### src/rtl/brq_rf_pkg.sv
// Shared defaults and types for the register-file writeback scheduler.
package brq_rf_pkg;

  localparam int DefDataWidth    = 32;
  localparam int DefAddrRegWidth = 5;
  localparam int DefNregs        = 2 ** DefAddrRegWidth;
  localparam int DefNumReq       = 3;

  typedef enum logic [1:0] {
    WB_ALU = 2'd0,
    WB_LSU = 2'd1,
    WB_MDU = 2'd2
  } wb_src_e;

  typedef struct packed {
    logic [DefAddrRegWidth-1:0] rd;
    logic [DefDataWidth-1:0]    data;
  } wb_req_t;

endpackage

### src/rtl/rr_arbiter.sv
// Round-robin arbiter: zero-latency grant, search starts one past the last winner.
module rr_arbiter #(
  parameter  int N    = 3,
  localparam int IdxW = (N > 1) ? $clog2(N) : 1
) (
  input  logic            clk,
  input  logic            rst,
  input  logic [N-1:0]    req,
  input  logic            advance,
  output logic [N-1:0]    gnt,
  output logic [IdxW-1:0] gnt_idx
);

  logic [IdxW-1:0] rr_ptr_q, rr_ptr_d;

  always_comb begin
    int idx;
    logic [IdxW-1:0] cand;
    idx     = 0;
    cand    = '0;
    gnt     = '0;
    gnt_idx = '0;
    if (!rst) begin
      for (int k = 1; k <= N; k++) begin
        idx = int'(rr_ptr_q) + k;
        if (idx >= N) idx = idx - N;
        cand = IdxW'(idx);
        if (gnt == '0 && req[cand]) begin
          gnt[cand] = 1'b1;
          gnt_idx   = cand;
        end
      end
    end
  end

  always_comb begin
    rr_ptr_d = rr_ptr_q;
    if (advance && (|gnt)) rr_ptr_d = gnt_idx;
  end

  // Pointer parks on the last index so requester 0 is first after reset.
  always_ff @(posedge clk) begin
    if (rst) rr_ptr_q <= IdxW'(N - 1);
    else     rr_ptr_q <= rr_ptr_d;
  end

endmodule

### src/rtl/rf_wb_scheduler.sv
// Shares the RegFile write port among writeback units and tracks per-register
// busy bits so issue can stall on RAW/WAW hazards.
module rf_wb_scheduler
  import brq_rf_pkg::*;
#(
  parameter  int DataWidth    = DefDataWidth,
  parameter  int AddrRegWidth = DefAddrRegWidth,
  parameter  int NumReq       = DefNumReq,
  localparam int NREGS        = 2 ** AddrRegWidth,
  localparam int IdxW         = (NumReq > 1) ? $clog2(NumReq) : 1
) (
  input  logic                           brq_clk,
  input  logic                           brq_rst,
  input  logic [NumReq-1:0]              req_valid,
  input  logic [NumReq*AddrRegWidth-1:0] req_rd,
  input  logic [NumReq*DataWidth-1:0]    req_data,
  output logic [NumReq-1:0]              req_ready,
  input  logic                           issue_en,
  input  logic [AddrRegWidth-1:0]        issue_rd,
  input  logic [AddrRegWidth-1:0]        issue_rs1,
  input  logic [AddrRegWidth-1:0]        issue_rs2,
  output logic                           issue_stall,
  output logic                           writeEn,
  output logic [AddrRegWidth-1:0]        writeDataSel,
  output logic [DataWidth-1:0]           writeData,
  output logic [NREGS-1:0]               busy_vec
);

  typedef struct packed {
    logic [AddrRegWidth-1:0] rd;
    logic [DataWidth-1:0]    data;
  } req_t;

  req_t            reqs [NumReq];
  req_t            sel;
  logic [IdxW-1:0] gnt_idx;
  logic            grant;
  logic [NREGS-1:0] busy_q, busy_d;

  for (genvar g = 0; g < NumReq; g++) begin : g_unpack
    assign reqs[g] = {req_rd[g*AddrRegWidth +: AddrRegWidth], req_data[g*DataWidth +: DataWidth]};
  end

  rr_arbiter #(.N(NumReq)) u_arb (
    .clk     (brq_clk),
    .rst     (brq_rst),
    .req     (req_valid),
    .advance (1'b1),
    .gnt     (req_ready),
    .gnt_idx (gnt_idx)
  );

  // A granted write to x0 still completes the handshake but never reaches RegFile.
  always_comb begin
    grant        = |req_ready;
    sel          = reqs[gnt_idx];
    writeEn      = grant && (sel.rd != '0);
    writeDataSel = grant ? sel.rd : '0;
    writeData    = grant ? sel.data : '0;
  end

  assign issue_stall = issue_en & (busy_q[issue_rs1] | busy_q[issue_rs2] | busy_q[issue_rd]);
  assign busy_vec    = busy_q;

  always_comb begin
    busy_d = busy_q;
    busy_d[0] = 1'b0;
    for (int r = 1; r < NREGS; r++) begin
      busy_d[r] = (issue_en && !issue_stall && issue_rd == AddrRegWidth'(r)) ||
                  (busy_q[r] && !(writeEn && writeDataSel == AddrRegWidth'(r)));
    end
  end

  always_ff @(posedge brq_clk) begin
    if (brq_rst) busy_q <= '0;
    else         busy_q <= busy_d;
  end

  for (genvar i = 0; i < NumReq; i++) begin : g_hold
    a_req_stable: assert property (@(posedge brq_clk) disable iff (brq_rst)
      (!brq_rst && req_valid[i] && !req_ready[i]) |=>
        (req_valid[i] && $stable(req_rd[i*AddrRegWidth +: AddrRegWidth]) &&
         $stable(req_data[i*DataWidth +: DataWidth])));
  end

  // Writeback to a register nobody reserved: legal, but worth seeing in coverage.
  c_wb_unowned: cover property (@(posedge brq_clk) disable iff (brq_rst)
    writeEn && !busy_q[writeDataSel]);

endmodule

### config.mk
export PLATFORM = ihp-sg13g2
export DESIGN_NAME = rf_wb_scheduler
export DESIGN_NICKNAME = d
export VERILOG_FILES = /design/src/rtl/brq_rf_pkg.sv /design/src/rtl/rr_arbiter.sv /design/src/rtl/rf_wb_scheduler.sv
export SDC_FILE = /design/constraint.sdc
export NUM_CORES = 1
export LEC_CHECK = 0
export BUFFER_PORTS_ARGS = -buffer_cell sg13g2_buf_2
export CAP_MARGIN = 20
export CORE_MARGIN = 22
export CORE_UTILIZATION = 44
export DETAILED_ROUTE_END_ITERATION = 10
export PLACE_DENSITY = 0.78
export SLEW_MARGIN = 30
export SYNTH_ARGS = -nofsm -noshare
export SYNTH_HDL_FRONTEND = slang
export SYNTH_SLANG_ARGS = --single-unit
### constraint.sdc
create_clock -name brq_clk -period 1.25 [get_ports brq_clk]
set_clock_uncertainty 0.05 [all_clocks]
set_input_delay 0.0625 -clock brq_clk [delete_from_list [all_inputs] [get_ports brq_clk]]
set_output_delay 0.0625 -clock brq_clk [all_outputs]
set_load 0.03 [all_outputs]
# [After elaboration in Yosys (flattened, before gate mapping)]
# Cells that the tools add are included.
# Widths: inputs -> output; s select.
[word_totals] out_inout_bits=74 register_bits=34 inputBits=132 word_cells=296
[classes] order_cmp=13 bitwise_logic=6 eq_ne=62 n_mux=39 n_addsub=6 reduce_logical=167
[ops] op="$eq 5x5->1 const B" count=32
[ops] op="$logic_and 1x1->1" count=100
[ops] op="$eq 5x4->1 const B" count=16
[ops] op="$bmux 37 s2" count=1
[ops] op="$mux 37" count=2
[ops] op="$eq 5x3->1 const B" count=8
[ops] op="$logic_not 1->1" count=32
[ops] op="$mux 32" count=1
[ops] op="$logic_or 1x1->1" count=31
[ops] op="$eq 5x2->1 const B" count=4
[ops] op="$mux 2" count=10
[ops] op="$lt 5x6->1 const B" count=3
[ops] op="$mux 3" count=6
[ops] op="$bmux 1 s5" count=3
[ops] op="$eq 5x1->1 const B" count=2
[ops] op="$ge 3x2->1 const B" count=3
[ops] op="$lt 2x3->1 const B" count=3
[ops] op="$mux 1" count=9
[ops] op="$add 2x2->3 const B" count=2
[ops] op="$bmux 1 s2" count=3
[ops] op="$demux 1 s2" count=3
[ops] op="$ge 2x1->1 const B" count=3
[ops] op="$logic_not 3->1" count=2
[ops] op="$or 3x3->3" count=2
[ops] op="other kinds (9)" count=12

# [Depth between registers and ports, before layout]
# Gate-level depths: netlist (run 1).
[depth] ltp_word=28 ltp_mapped=11 mapped_depth_nobuf=7

# [Cells and area by module]
# From an unflattened synthesis (run 1), not the netlist that was laid out.
[hier_totals] hier_cells=468 area_unflattened_um2=6586.6
[modules_own_cells] module="rf_wb_scheduler" cells_each=438 area_per_inst_um2=6252.8 seq_area_each_um2=1518.7 n_inst=1
[modules_own_cells] module="rr_arbiter" cells_each=30 area_per_inst_um2=333.8 seq_area_each_um2=98.0 n_inst=1

# [Least setup slack after synthesis (run 1)]
# No wires, ideal clock.
[synth_path] kind="reg-to-reg" from="register u_arb.rr_ptr_q[0]" to="register busy_q[6] (netlist: busy_vec[6])" arrival_ns=1.327 setup_time_ns=0.123 required_time_ns=1.077 n_path_buf=2 period_less_slack_ns=1.500 path_slack_ns=-0.250 stages_incl_launch_ff=10 path_cell_list="dfrbpq_1 -> nor2b_1 -> a221oi_1 -> buf_8 -> a21oi_1 -> a21oi_1 -> nand2b_1 -> buf_2 -> o21ai_1 -> o21ai_1"
[synth_via] elab_chain_len=28 elab_cells_between_ends=65 cone_classes="6 x add/sub; 9 x order compare; 1 x eq/ne; 32 x mux; 3 x bitwise; 14 x reduce/logical"
[synth_lines] element="start: declaration" line_no="rr_arbiter.sv:14" text="logic [IdxW-1:0] rr_ptr_q, rr_ptr_d;"
[synth_lines] element="start signal: assignment" line_no="rr_arbiter.sv:43" text="if (rst) rr_ptr_q <= IdxW'(N - 1);"
[synth_lines] element="start signal: assignment" line_no="rr_arbiter.sv:44" text="else rr_ptr_q <= rr_ptr_d;"
[synth_lines] element="$add 2x1->3" line_no="rr_arbiter.sv:25" text="idx = int'(rr_ptr_q) + k;"
[synth_lines] element="$ge 3x2->1 / $sub 2x1->2 (equally long branches)" line_no="rr_arbiter.sv:26" text="if (idx >= N) idx = idx - N;"
[synth_lines] element="$mux 2" line_no="rr_arbiter.sv:26"
[synth_lines] element="$mux 2" line_no="rr_arbiter.sv:23" text="if (!rst) begin"
[synth_lines] element="$lt 2x3->1 (implied by the code) / $ge 2x1->1 (equally long branches)" line_no="rr_arbiter.sv:29" text="gnt[cand] = 1'b1;"
[synth_lines] element="$logic_and 1x1->1 (implied by the code)" line_no="rr_arbiter.sv:29"
[synth_lines] element="$mux 1 (implied by the code)" line_no="rr_arbiter.sv:29"
[synth_lines] element="$demux 1 s2" line_no="rr_arbiter.sv:29"
[synth_lines] element="[12 not listed]"
[synth_lines] element="$mux 37 (implied by the code) (2 in a row)" line_no="rf_wb_scheduler.sv:56" text="sel = reqs[gnt_idx];"
[synth_lines] element="$mux 5 (*)" line_no="rf_wb_scheduler.sv:58" text="writeDataSel = grant ? sel.rd : '0;"
[synth_lines] element="named net writeDataSel[1]" line_no="rf_wb_scheduler.sv:24" text="output logic [AddrRegWidth-1:0] writeDataSel,"
[synth_lines] element="$eq 5x3->1 (*)" line_no="rf_wb_scheduler.sv:70" text="(busy_q[r] && !(writeEn && writeDataSel == AddrRegWidth'(r)));"
[synth_lines] element="$logic_and 1x1->1 (*)" line_no="rf_wb_scheduler.sv:70"
[synth_lines] element="$logic_not 1->1 (*)" line_no="rf_wb_scheduler.sv:70"
[synth_lines] element="$logic_and 1x1->1 (*)" line_no="rf_wb_scheduler.sv:70"
[synth_lines] element="$logic_or 1x1->1 (*)" line_no="rf_wb_scheduler.sv:69" text="busy_d[r] = (issue_en && !issue_stall && issue_rd == AddrRegWidth'(r)) ||"
[synth_lines] element="end signal: assignment" line_no="rf_wb_scheduler.sv:76" text="else busy_q <= busy_d;"
[synth_lines] element="end: declaration" line_no="rf_wb_scheduler.sv:38" text="logic [NREGS-1:0] busy_q, busy_d;"
# The timed path passes the listed nets; every way through them passes the cells marked *. The select of a mux whose other input is x is not followed.
# A chain may end at the register's enable or synchronous reset.

# [Final worst setup path (run 1)]
[layout_path] from="register u_arb.rr_ptr_q[0]" to="output port writeEn"
[layout_via] elab_chain_len=24 elab_cells_between_ends=59 cone_classes="6 x add/sub; 9 x order compare; 31 x mux; 3 x bitwise; 10 x reduce/logical"
[layout_lines] element="$add 2x1->3" line_no="rr_arbiter.sv:25"
[layout_lines] element="$ge 3x2->1 / $sub 2x1->2 (equally long branches)" line_no="rr_arbiter.sv:26"
[layout_lines] element="$mux 2" line_no="rr_arbiter.sv:26"
[layout_lines] element="$mux 2" line_no="rr_arbiter.sv:23"
[layout_lines] element="$lt 2x3->1 (implied by the code) / $ge 2x1->1 (equally long branches)" line_no="rr_arbiter.sv:29"
[layout_lines] element="$logic_and 1x1->1 (implied by the code)" line_no="rr_arbiter.sv:29"
[layout_lines] element="$mux 1 (implied by the code)" line_no="rr_arbiter.sv:29"
[layout_lines] element="$demux 1 s2" line_no="rr_arbiter.sv:29"
[layout_lines] element="[7 not listed]"
[layout_lines] element="$logic_and 1x1->1" line_no="rr_arbiter.sv:28" text="if (gnt == '0 && req[cand]) begin"
[layout_lines] element="$mux 2" line_no="rr_arbiter.sv:28"
[layout_lines] element="$mux 2" line_no="rr_arbiter.sv:23"
[layout_lines] element="$not 2->3 (implied by the code)" line_no="rf_wb_scheduler.sv:56"
[layout_lines] element="$bmux 37 s2" line_no="rf_wb_scheduler.sv:56"
[layout_lines] element="$mux 37 (implied by the code) (2 in a row)" line_no="rf_wb_scheduler.sv:56"
[layout_lines] element="$reduce_bool 5->1" line_no="rf_wb_scheduler.sv:57" text="writeEn = grant && (sel.rd != '0);"
[layout_lines] element="$logic_and 1x1->1 (*)" line_no="rf_wb_scheduler.sv:57"
[layout_lines] element="end: declaration" line_no="rf_wb_scheduler.sv:23" text="output logic writeEn,"
# Every way passes the cells marked *; elsewhere a longest branch is shown, timed or not. The select of a mux whose other input is x is not followed.

==> results of run 1 <==
==> timing repair <==
action / CTS / global route
cloned: 0 / 0
resized for setup: 108 / 47
hold buffers: 0 / 0
endpoints found under the setup margin: 73 / 73
pin swaps: 72 / 43
setup buffers: 37 / 17
==> routing by layer <==
metal   GRT usage (%)  part of all wire, %  vias to the layer above
Metal1              -                    -                     2518
Metal2           32.1                   46                     2618
Metal5              0                 0.17                        -
Metal4          0.676                   10                        8
Metal3           19.7                   43                      421
==> final cells by class <==
| type | count | area, um2 |
|---|---|---|
| clock buffer | 9 | 131 |
| inverter | 9 | 49.0 |
| fill | 560 | 3060 |
| multi-input combinational | 378 | 4200 |
| tie | 34 | 247 |
| clock inverter | 7 | 38.1 |
| timing repair buffer | 423 | 4510 |
| sequential | 33 | 1660 |
==> flip-flops by register name (all words and copies together), names as in the netlist <==
signal          cells
u_arb.rr_ptr_q      2
busy_vec           31
==> worst reg2reg max path, delay by kind of cell, from the launching register on <==
family	cells	stage delay, ns
buffers and inverters	6	0.63
AND/OR/NAND/NOR	3	0.30
AO/OA/AOI/OAI	4	0.48
flip-flops	1	0.20
==> final timing paths <==
kind,end,slack (ns),depth (start not counted)
worst max-delay path,writeEn,-0.57,11
worst min-delay path,u_arb.rr_ptr_q[1]$_SDFFE_PP1P_,0.08,4
worst max register to register,busy_vec[9]$_SDFF_PP0_,-0.52,13
worst min register to register,busy_vec[5]$_SDFF_PP0_,0.37,3
==> stage by stage <==
step	TNS (ns)	hold slack (ns)
final	-24.85	0.0783
after global routing	-31.14	0.0851
after CTS	-19.56	0.0360
after detailed placement	-17.99	0.281
after global placement	-14.12	0.286
after floorplan	-3.93	0.164
==> cell families after synthesis <==
kind of cell | Yosys count
other | 2
AOI/OAI and AO/OA | 131
buffers and inverters | 52
DFF | 33
and+or+nand+nor | 219
muxes | 28
==> cell usage in the layout, fill, tap and decap left out, drive strengths merged <==
cell	n
nand3b	4
or2	10
nor2b	53
a21oi	16
a21o	5
nand3	17
and4	4
mux2	12
and2	2
nand4	3
tielo	1
nand2	80
and3	1
nor2	15
dfrbpq	33
inv	16
nor4	4
or4	2
o21ai	69
mux4	16
buf	432
nand2b	17
tiehi	33
nor3	7
a22oi	34
a221oi	7
==> power by group <==
part	total, uW	switching, uW	internal [uW]
Clock	546	266	280
Combinational	1400	681	721
Sequential	1460	10.5	1450
Total	3410	957	2450
==> metrics.cfg, run 1 <==
[final_layout]
fin_cells=893
fin_area_um2=10800
drive_above_1_share_pct=39.1
antenna_cells=0
utilization_pct=78.0
nets=1020
area_delta_synth_final_pct=74.3

[critical_path]
arrival_ns=1.70
worstReg2RegStart=u_arb.rr_ptr_q[0]$_SDFFE_PP0P_
critical_path.max_fanout=6
critPathLaunchType=register
crit_start=u_arb.rr_ptr_q[0]$_SDFFE_PP0P_
path_common_cell=buf_2
cp_cell_sequence=nor2b_1, a221oi_1, buf_2, buf_2, nand2b_1, a21o_2, nand3_1, buf_1, nor3_2, nor2_2, buf_8
crit_path_max_incr_delay_ns=0.20
slowest_stage=dfrbpq_2
setup.worst_path.class=reg2out
crit_family=buffers and inverters
end_kind=primary output
cp.required_ns=1.14
critPathBufInv=4

[pwr]
ir_drop_mv=4.57
p_total_uw=3410
p_leak_uw=0.308
power_density_nw_per_um2=314

[route]
wire_per_inst_um=30.7
drtIter0Drc=505
wl_metal3_mm=11.8
firstDrtPassIters=4
viasPerCell=6.23
wl_mm=27.5
drtAntennaViolNets=0
via_count=5565
drc=0
wl_metal2_mm=12.7
route.metal4.wl_mm=2.87

[synthesis]
synth_comb_area_leader=simple AND/OR/NAND/NOR gates
synth-seq-cells=33
synth_most_common_cell=nand2_1
yosysUniqueCellTypes=34
ys.flop_type=dfrbpq_1
synth_cells=465
avgSynthCellArea_um2=13.4
synth_top_area_share_pct=26.0
synth_simple_gate_area_share_pct=30.4
yosys_warnings=1
syn_area_um2=6220
synth_compound_area_share_pct=21.4
synth_xor_area_share_pct=0
synth_area_leaders=dfrbpq_1 26%, o21ai_1 10%, mux4_1 9.8%
yosysTopAreaCell=dfrbpq_1
muxShareOfSynthArea_pct=13.3
yosys-top-cells-count=79 x nand2_1, 69 x o21ai_1, 52 x nor2b_1
ys_seq_area_share_pct=26.0

[place]
gp_congestion=0.658
dp_cells=827
port_buffers=204
place_ws_ns=-0.478
place_area_um2=9290
dp.final_hpwl_mm=19.8

[global_routing]
grt_max_degree=9
grt_pass1_vias=5054
grt_use_total_pct=12.7
overflow=0
grt_pass1_wl_mm=37.3
antenna_found_initial=0

[clock_network]
cts.root.buffer_cell=buf_4
cts_max_path_buffers=2
numCtsBuffers=9
cts_tree=built
insertion_delay_ns=0.23
cts-htree-levels=3
cts.sinks=33
path_clk_slew_ns=0.04

[floorplanning]
dieHeight_um=163
row_count=31
coreArea_um2=13900
n_tap_cell=0
die_area_um2=26500
start_util_pct=44.7
ioPinCount=206
die_x_um=163

[timing]
setup_viol=74
min_period_ns=1.82
period_share_pct=145
hold_viol=0
rsz0062_at_grt=yes
fanout_violations=0
setup_slack_ns=-0.567
worst_slew_pin_slew_ns=0.353
final_max_slew_viol_count=0
relSlewSlack_pct=85.9
max_freq_mhz=550

[worst_hold_path]
worst_hold_startpoint=brq_rst
min_path_type=in2reg

[status]
status=finished with violations
violations=negative setup slack

[flow_run]
drv_cap=0

Power figures use the tool's default switching activity.
==> run 2, diff against run 1 <==
CORE_UTILIZATION = 35   (was 44)
PLACE_DENSITY = 0.64   (was 0.78)
==> run 2 against run 1 <==
Compared with the run above:
- final area down 2.2%
- register-to-register slack better by 0.15 ns
- worst hold slack better by 0.041 ns
- largest power group unchanged
- non-clock buffer count down 20
- critical path type is now reg2reg
- total power down 1.9%
- combinational power down 5%
- the run still ends with negative setup slack unresolved
==> metrics.cfg, run 2 (same netlist as run 1, synthesis figures left out) <==
[pwr]
p_total_uw=3340  ; was 3410 uW
ir_drop_mv=7.90  ; was 4.57 mV
p_leak_uw=0.521  ; was 0.308 uW
power_density_nw_per_um2=315  ; was 314 nW/um2

[critical_path]
slowest_stage=dfrbpq_2  ; unchanged
setup.worst_path.class=reg2reg  ; was reg2out
critPathLaunchType=register  ; unchanged
cp.required_ns=1.29  ; was 1.14 ns
arrival_ns=1.67  ; was 1.70 ns
end_kind=register  ; was primary output
cp_cell_sequence=mux2_1, a221oi_1, nor4_1, or4_1, a221oi_1, buf_2, nand4_1, buf_2, o21ai_1  ; was nor2b_1, a221oi_1, buf_2, buf_2, nand2b_1, a21o_2, nand3_1, buf_1, nor3_2, nor2_2, buf_8
critical_path.max_fanout=4  ; was 6
crit_path_max_incr_delay_ns=0.23  ; was 0.20 ns

[global_routing]
overflow=0  ; unchanged
antenna_found_initial=0  ; unchanged
grt_max_degree=9  ; unchanged
grt_pass1_vias=4931  ; was 5054
grt_use_total_pct=10.3  ; was 12.7%
grt_pass1_wl_mm=35.6  ; was 37.3 mm

[clock_network]
cts_max_path_buffers=2  ; unchanged
cts.root.buffer_cell=buf_4  ; unchanged
cts-htree-levels=3  ; unchanged
cts_tree=built  ; unchanged
cts.sinks=33  ; unchanged
path_clk_slew_ns=0.04  ; about the same
numCtsBuffers=9  ; unchanged
insertion_delay_ns=0.23  ; about the same
ctsHoldBuffers=0  ; unchanged

[route]
firstDrtPassIters=4  ; unchanged
wl_mm=24.8  ; was 27.5 mm
drtIter0Drc=297  ; was 505
viasPerCell=5.66  ; was 6.23
drc=0  ; unchanged
drtAntennaViolNets=0  ; unchanged
wire_per_inst_um=28.4  ; was 30.7 um
via_count=4944  ; was 5565

[floorplanning]
ioPinCount=206  ; unchanged
row_count=35  ; was 31
dieHeight_um=177  ; was 163 um
die_area_um2=31400  ; was 26500 um2
start_util_pct=35.3  ; was 44.7%
n_tap_cell=0  ; unchanged
coreArea_um2=17600  ; was 13900 um2
die_x_um=177  ; was 163 um

[worst_hold_path]
min_path_type=in2reg  ; unchanged

[final_layout]
drive_above_1_share_pct=39.2  ; was 39.1%
fin_cells=873  ; was 893
antenna_cells=0  ; unchanged
layout_commonest_cell=buf_2  ; unchanged
nets=1000  ; was 1020
area_delta_synth_final_pct=70.5  ; was 74.3%
largest_reg_flops=31  ; unchanged
final_cell_mix=198 x buf_2, 133 x buf_1, 69 x o21ai_1  ; was 192 x buf_2, 152 x buf_1, 69 x o21ai_1

[flow_run]
drv_cap=0  ; unchanged

[status]
status=finished with violations  ; unchanged
violations=negative setup slack  ; unchanged

[place]
port_buffers=204  ; unchanged
dp.final_hpwl_mm=20.1  ; was 19.8 mm
dp_cells=822  ; was 827
gp_congestion=0.647  ; was 0.658

[timing]
max_freq_mhz=617  ; was 550 MHz
min_period_ns=1.62  ; was 1.82 ns
final_max_slew_viol_count=0  ; unchanged
setup_viol=72  ; was 74
rsz0062_at_grt=yes  ; unchanged
worst_slew_pin_slew_ns=0.286  ; was 0.353 ns
relSlewSlack_pct=88.6  ; was 85.9%
setup_slack_ns=-0.371  ; was -0.567 ns
period_share_pct=130  ; was 145%
hold_viol=0  ; unchanged
fanout_violations=0  ; unchanged

run 2: cell count changes in the layout (fill, tap and decap cells not counted), sizes merged:
| cell | previous run | this run |
|---|---|---|
| buf | 432 | 412 |
run 2: per-stage QoR:
stage | setup slack, ns | utilization, % | TNS, ns | area, um2 | hold slack [ns]
detailed placement | -0.401 | 52.6 | -17.94 | 9260 | 0.314
CTS | -0.381 | 58.4 | -19.58 | 10300 | 0.0972
global route | -0.453 | 60.3 | -27.02 | 10600 | 0.137
global placement | -0.391 | 52.6 | -15.85 | 9260 | 0.306
finish | -0.371 | 60.3 | -21.39 | 10600 | 0.119
floorplan | -0.162 | - | -3.93 | 6540 | 0.164
run 2: path summary, 6_finish.rpt:
kind                               endpoint  cells past startpoint  slack (ns)                    from
max                 busy_vec[31]$_SDFF_PP0_                      9       -0.37  busy_vec[4]$_SDFF_PP0_
min          u_arb.rr_ptr_q[1]$_SDFFE_PP1P_                      4        0.12                 brq_rst
max reg2reg         busy_vec[31]$_SDFF_PP0_                      9       -0.37  busy_vec[4]$_SDFF_PP0_
min reg2reg          busy_vec[7]$_SDFF_PP0_                      3        0.37  busy_vec[7]$_SDFF_PP0_
run 2: cell type report:
class	count	area (um2)
sequential	33	1650
clock inverter	7	38.1
inverter	9	49.0
clock buffer	9	131
fill	996	6990
timing repair buffer	403	4290
multi-input combinational	378	4190
tie	34	247
run 2: worst max-delay path, delay by kind of cell, from the launching register on:
family / cells / cell delay [ns]
buffers and inverters: 2 / 0.28
and+or+nand+nor: 3 / 0.42
DFF: 1 / 0.23
AOI/OAI and AO/OA: 3 / 0.38
muxes: 1 / 0.13
run 2: power breakdown:
part           internal, uW  switching (uW)  total [uW]
Combinational           702             623        1330
Clock                   280             276         557
Sequential             1450            12.0        1460
run 2: what timing repair did:
action | in CTS | in global routing
cloned | 0 | 0
resized for setup | 106 | 37
setup buffers | 25 | 14
endpoints found under the setup margin | 73 | 74
pin swaps | 53 | 36
run 2: per-layer routing:
metal   global-route usage, %  vias to the layer above  wire length (um)
Metal1                      -                     2478                 -
Metal2                   23.9                     2313             11700
Metal3                   17.6                      153             12100
Metal4                  0.408                        0              1060
Metal5                      0                        -                 0
==> run 3, diff against run 2 <==
BUFFER_PORTS_ARGS = -buffer_cell sg13g2_buf_1   (was -buffer_cell sg13g2_buf_2)
CTS_CLUSTER_SIZE = 7   (was not set)
==> run 3 against run 2 <==
Compared with the run above:
- the flow still finishes with violations (negative setup slack)
- clock-buffer cell count unchanged
- largest power group unchanged
- die area unchanged
- setup slack worse by 0.067 ns
- via count up 2.5%
- largest cell class unchanged
- clock power up 2%
- core utilization down 0.072 points
==> metrics.cfg, run 3 (same netlist as run 1, synthesis figures left out) <==
[status]
status=finished with violations  ; unchanged
violations=negative setup slack  ; unchanged

[route]
wl_metal2_mm=12.2  ; was 11.7 mm
drtIter0Drc=229  ; was 297
viasPerCell=5.68  ; was 5.66
wl_metal3_mm=11.7  ; was 12.1 mm
via_count=5066  ; was 4944
wl_mm=25.3  ; was 24.8 mm
drtAntennaViolNets=0  ; unchanged
top_layer=Metal5  ; was Metal4
route.metal4.wl_mm=1.36  ; was 1.06 mm
drc=0  ; unchanged
firstDrtPassIters=4  ; unchanged
wire_per_inst_um=28.3  ; was 28.4 um

[critical_path]
reg2regPathDepth=12  ; was 9
ff2ff_setup_slack_ns=-0.42  ; was -0.37 ns
critPathLaunchType=register  ; unchanged
cp.required_ns=1.14  ; was 1.29 ns
arrival_ns=1.57  ; was 1.67 ns
setup.worst_path.class=reg2out  ; was reg2reg
regToRegEndpoint=busy_vec[30]$_SDFF_PP0_  ; was busy_vec[31]$_SDFF_PP0_
end_kind=primary output  ; was register
critical_path.max_fanout=6  ; was 4
cp-endpoint=writeEn  ; was busy_vec[31]$_SDFF_PP0_
crit_start=u_arb.rr_ptr_q[0]$_SDFFE_PP0P_  ; was busy_vec[4]$_SDFF_PP0_
worstReg2RegStart=u_arb.rr_ptr_q[0]$_SDFFE_PP0P_  ; was busy_vec[4]$_SDFF_PP0_

[pwr]
pwr-share-seq_pct=43.3  ; was 43.6%
internal_power_uw=2420  ; was 2430 uW
ir_drop_mv=12.0  ; was 7.90 mV
switchingPower_uw=946  ; was 912 uW
clockPowerShare_pct=16.8  ; was 16.7%
combPwrFrac_pct=39.9  ; was 39.7%
p_leak_uw=0.529  ; was 0.521 uW
power_density_nw_per_um2=318  ; was 315 nW/um2
power_switching_share_pct=28.1  ; was 27.3%

[flow_run]
drv_cap=0  ; unchanged

[clock_network]
insertion_delay_ns=0.22  ; was 0.23 ns
path_clk_slew_ns=0.04  ; about the same
cts-htree-levels=3  ; unchanged
cts_max_path_buffers=2  ; unchanged
cts_tree=built  ; unchanged
numCtsBuffers=9  ; unchanged
cts.sinks=33  ; unchanged
cts.root.buffer_cell=buf_4  ; unchanged

[timing]
min_period_ns=1.69  ; was 1.62 ns
fanout_violations=0  ; unchanged
hold_viol=0  ; unchanged
final_max_slew_viol_count=0  ; unchanged
rsz0062_at_grt=yes  ; unchanged
period_share_pct=135  ; was 130%
fin_setup_tns_ns=-23.67  ; was -21.39 ns
relSlewSlack_pct=88.8  ; was 88.6%
setup_slack_ns=-0.437  ; was -0.371 ns
max_freq_mhz=593  ; was 617 MHz
setup_viol=75  ; was 72
worst_slew_pin_slew_ns=0.281  ; was 0.286 ns

[final_layout]
final_cell_mix=323 x buf_1, 69 x o21ai_1, 66 x nand2_1  ; was 198 x buf_2, 133 x buf_1, 69 x o21ai_1
antenna_cells=0  ; unchanged
largest_reg_flops=31  ; unchanged
area_delta_synth_final_pct=70.3  ; was 70.5%
utilization_pct=60.2  ; was 60.3%
fin_area_um2=10600  ; about the same
fin_cells=892  ; was 873
drive_above_1_share_pct=19.4  ; was 39.2%
nets=1019  ; was 1000
layout_commonest_cell=buf_1  ; was buf_2

[floorplanning]
row_count=35  ; unchanged
dieHeight_um=177  ; unchanged
start_util_pct=35.3  ; unchanged
n_tap_cell=0  ; unchanged
coreArea_um2=17600  ; unchanged
ioPinCount=206  ; unchanged
die_area_um2=31400  ; unchanged
die_x_um=177  ; unchanged

[global_routing]
overflow=0  ; unchanged
grt_pass1_wl_mm=36.5  ; was 35.6 mm
grt_max_degree=9  ; unchanged
grt_use_total_pct=10.4  ; was 10.3%
grt_pass1_vias=5080  ; was 4931
antenna_found_initial=0  ; unchanged

[place]
dp_cells=813  ; was 822
port_buffers=204  ; unchanged
place_area_um2=8900  ; was 9260 um2
dp.final_hpwl_mm=19.6  ; was 20.1 mm
place_ws_ns=-0.387  ; was -0.401 ns
gp_congestion=0.652  ; was 0.647

[worst_hold_path]
min_path_type=in2reg  ; unchanged

[run 3: cell types whose count changed in the layout (fill, tap and decap cells not counted), sizes merged]
| cell | before | now |
|---|---|---|
| buf | 412 | 431 |
[run 3: stage by stage]
| step | total power, uW | hold WS [ns] |
|---|---|---|
| final | 3370 | 0.163 |
| after global routing | 3500 | 0.177 |
| after CTS | 3240 | 0.132 |
| after detailed placement | 2420 | 0.334 |
| after global placement | 2400 | 0.332 |
| after floorplan | 2060 | 0.164 |
[run 3: power by group through the flow]
stage               clock (uW)  combinational, uW  sequential [uW]
floorplan                    0                581             1480
global placement             0                931             1470
detailed placement           0                951             1470
CTS                        573               1210             1460
global route               614               1430             1460
finish                     566               1340             1460
[run 3: worst max-delay path, cell delays in order (launching register included)]
cell and delay (ns):
dfrbpq_2 0.20, buf_1 0.08, nor2b_1 0.07, a221oi_1 0.19
buf_8 0.14, buf_1 0.12, a21oi_2 0.10, a21o_2 0.17
nand3_1 0.07, nor3_2 0.05, nor2_2 0.08, buf_8 0.10
[run 3: final cells by class]
cell class,count,area (um2)
clock buffer,9,131
clock inverter,7,38.1
fill,945,7000
inverter,9,49.0
multi-input combinational,378,4190
sequential,33,1660
tie,34,247
timing repair buffer,422,4270
[run 3: repair_timing]
| action | 4_1_cts | 5_1_grt |
|---|---|---|
| pin swaps | 55 | 64 |
| hold buffers | 0 | 0 |
| setup endpoints to repair | 73 | 75 |
| resized for setup | 124 | 50 |
| setup buffers | 54 | 19 |
[run 3: per-layer routing]
layer | track usage, % | vias to the layer above
Metal5 | 0 | -
Metal4 | 0.466 | 2
Metal3 | 17.0 | 228
Metal2 | 25.2 | 2322
Metal1 | - | 2514
[run 3: worst min-delay path by stage]
| stage | start | endpoint | slack [ns] | cells after the start |
|---|---|---|---|---|
| 2_1_floorplan | req_valid[2] | u_arb.rr_ptr_q[1]$_SDFFE_PP1P_ | 0.16 | 2 |
| 3_3_place_gp | req_data[44] | writeData[12] | 0.33 | 4 |
| 3_5_place_dp | req_data[47] | writeData[15] | 0.33 | 4 |
| 4_1_cts | brq_rst | u_arb.rr_ptr_q[0]$_SDFFE_PP0P_ | 0.13 | 4 |
| 5_1_grt | brq_rst | u_arb.rr_ptr_q[0]$_SDFFE_PP0P_ | 0.18 | 4 |
| 6_report | req_valid[1] | u_arb.rr_ptr_q[1]$_SDFFE_PP1P_ | 0.16 | 5 |
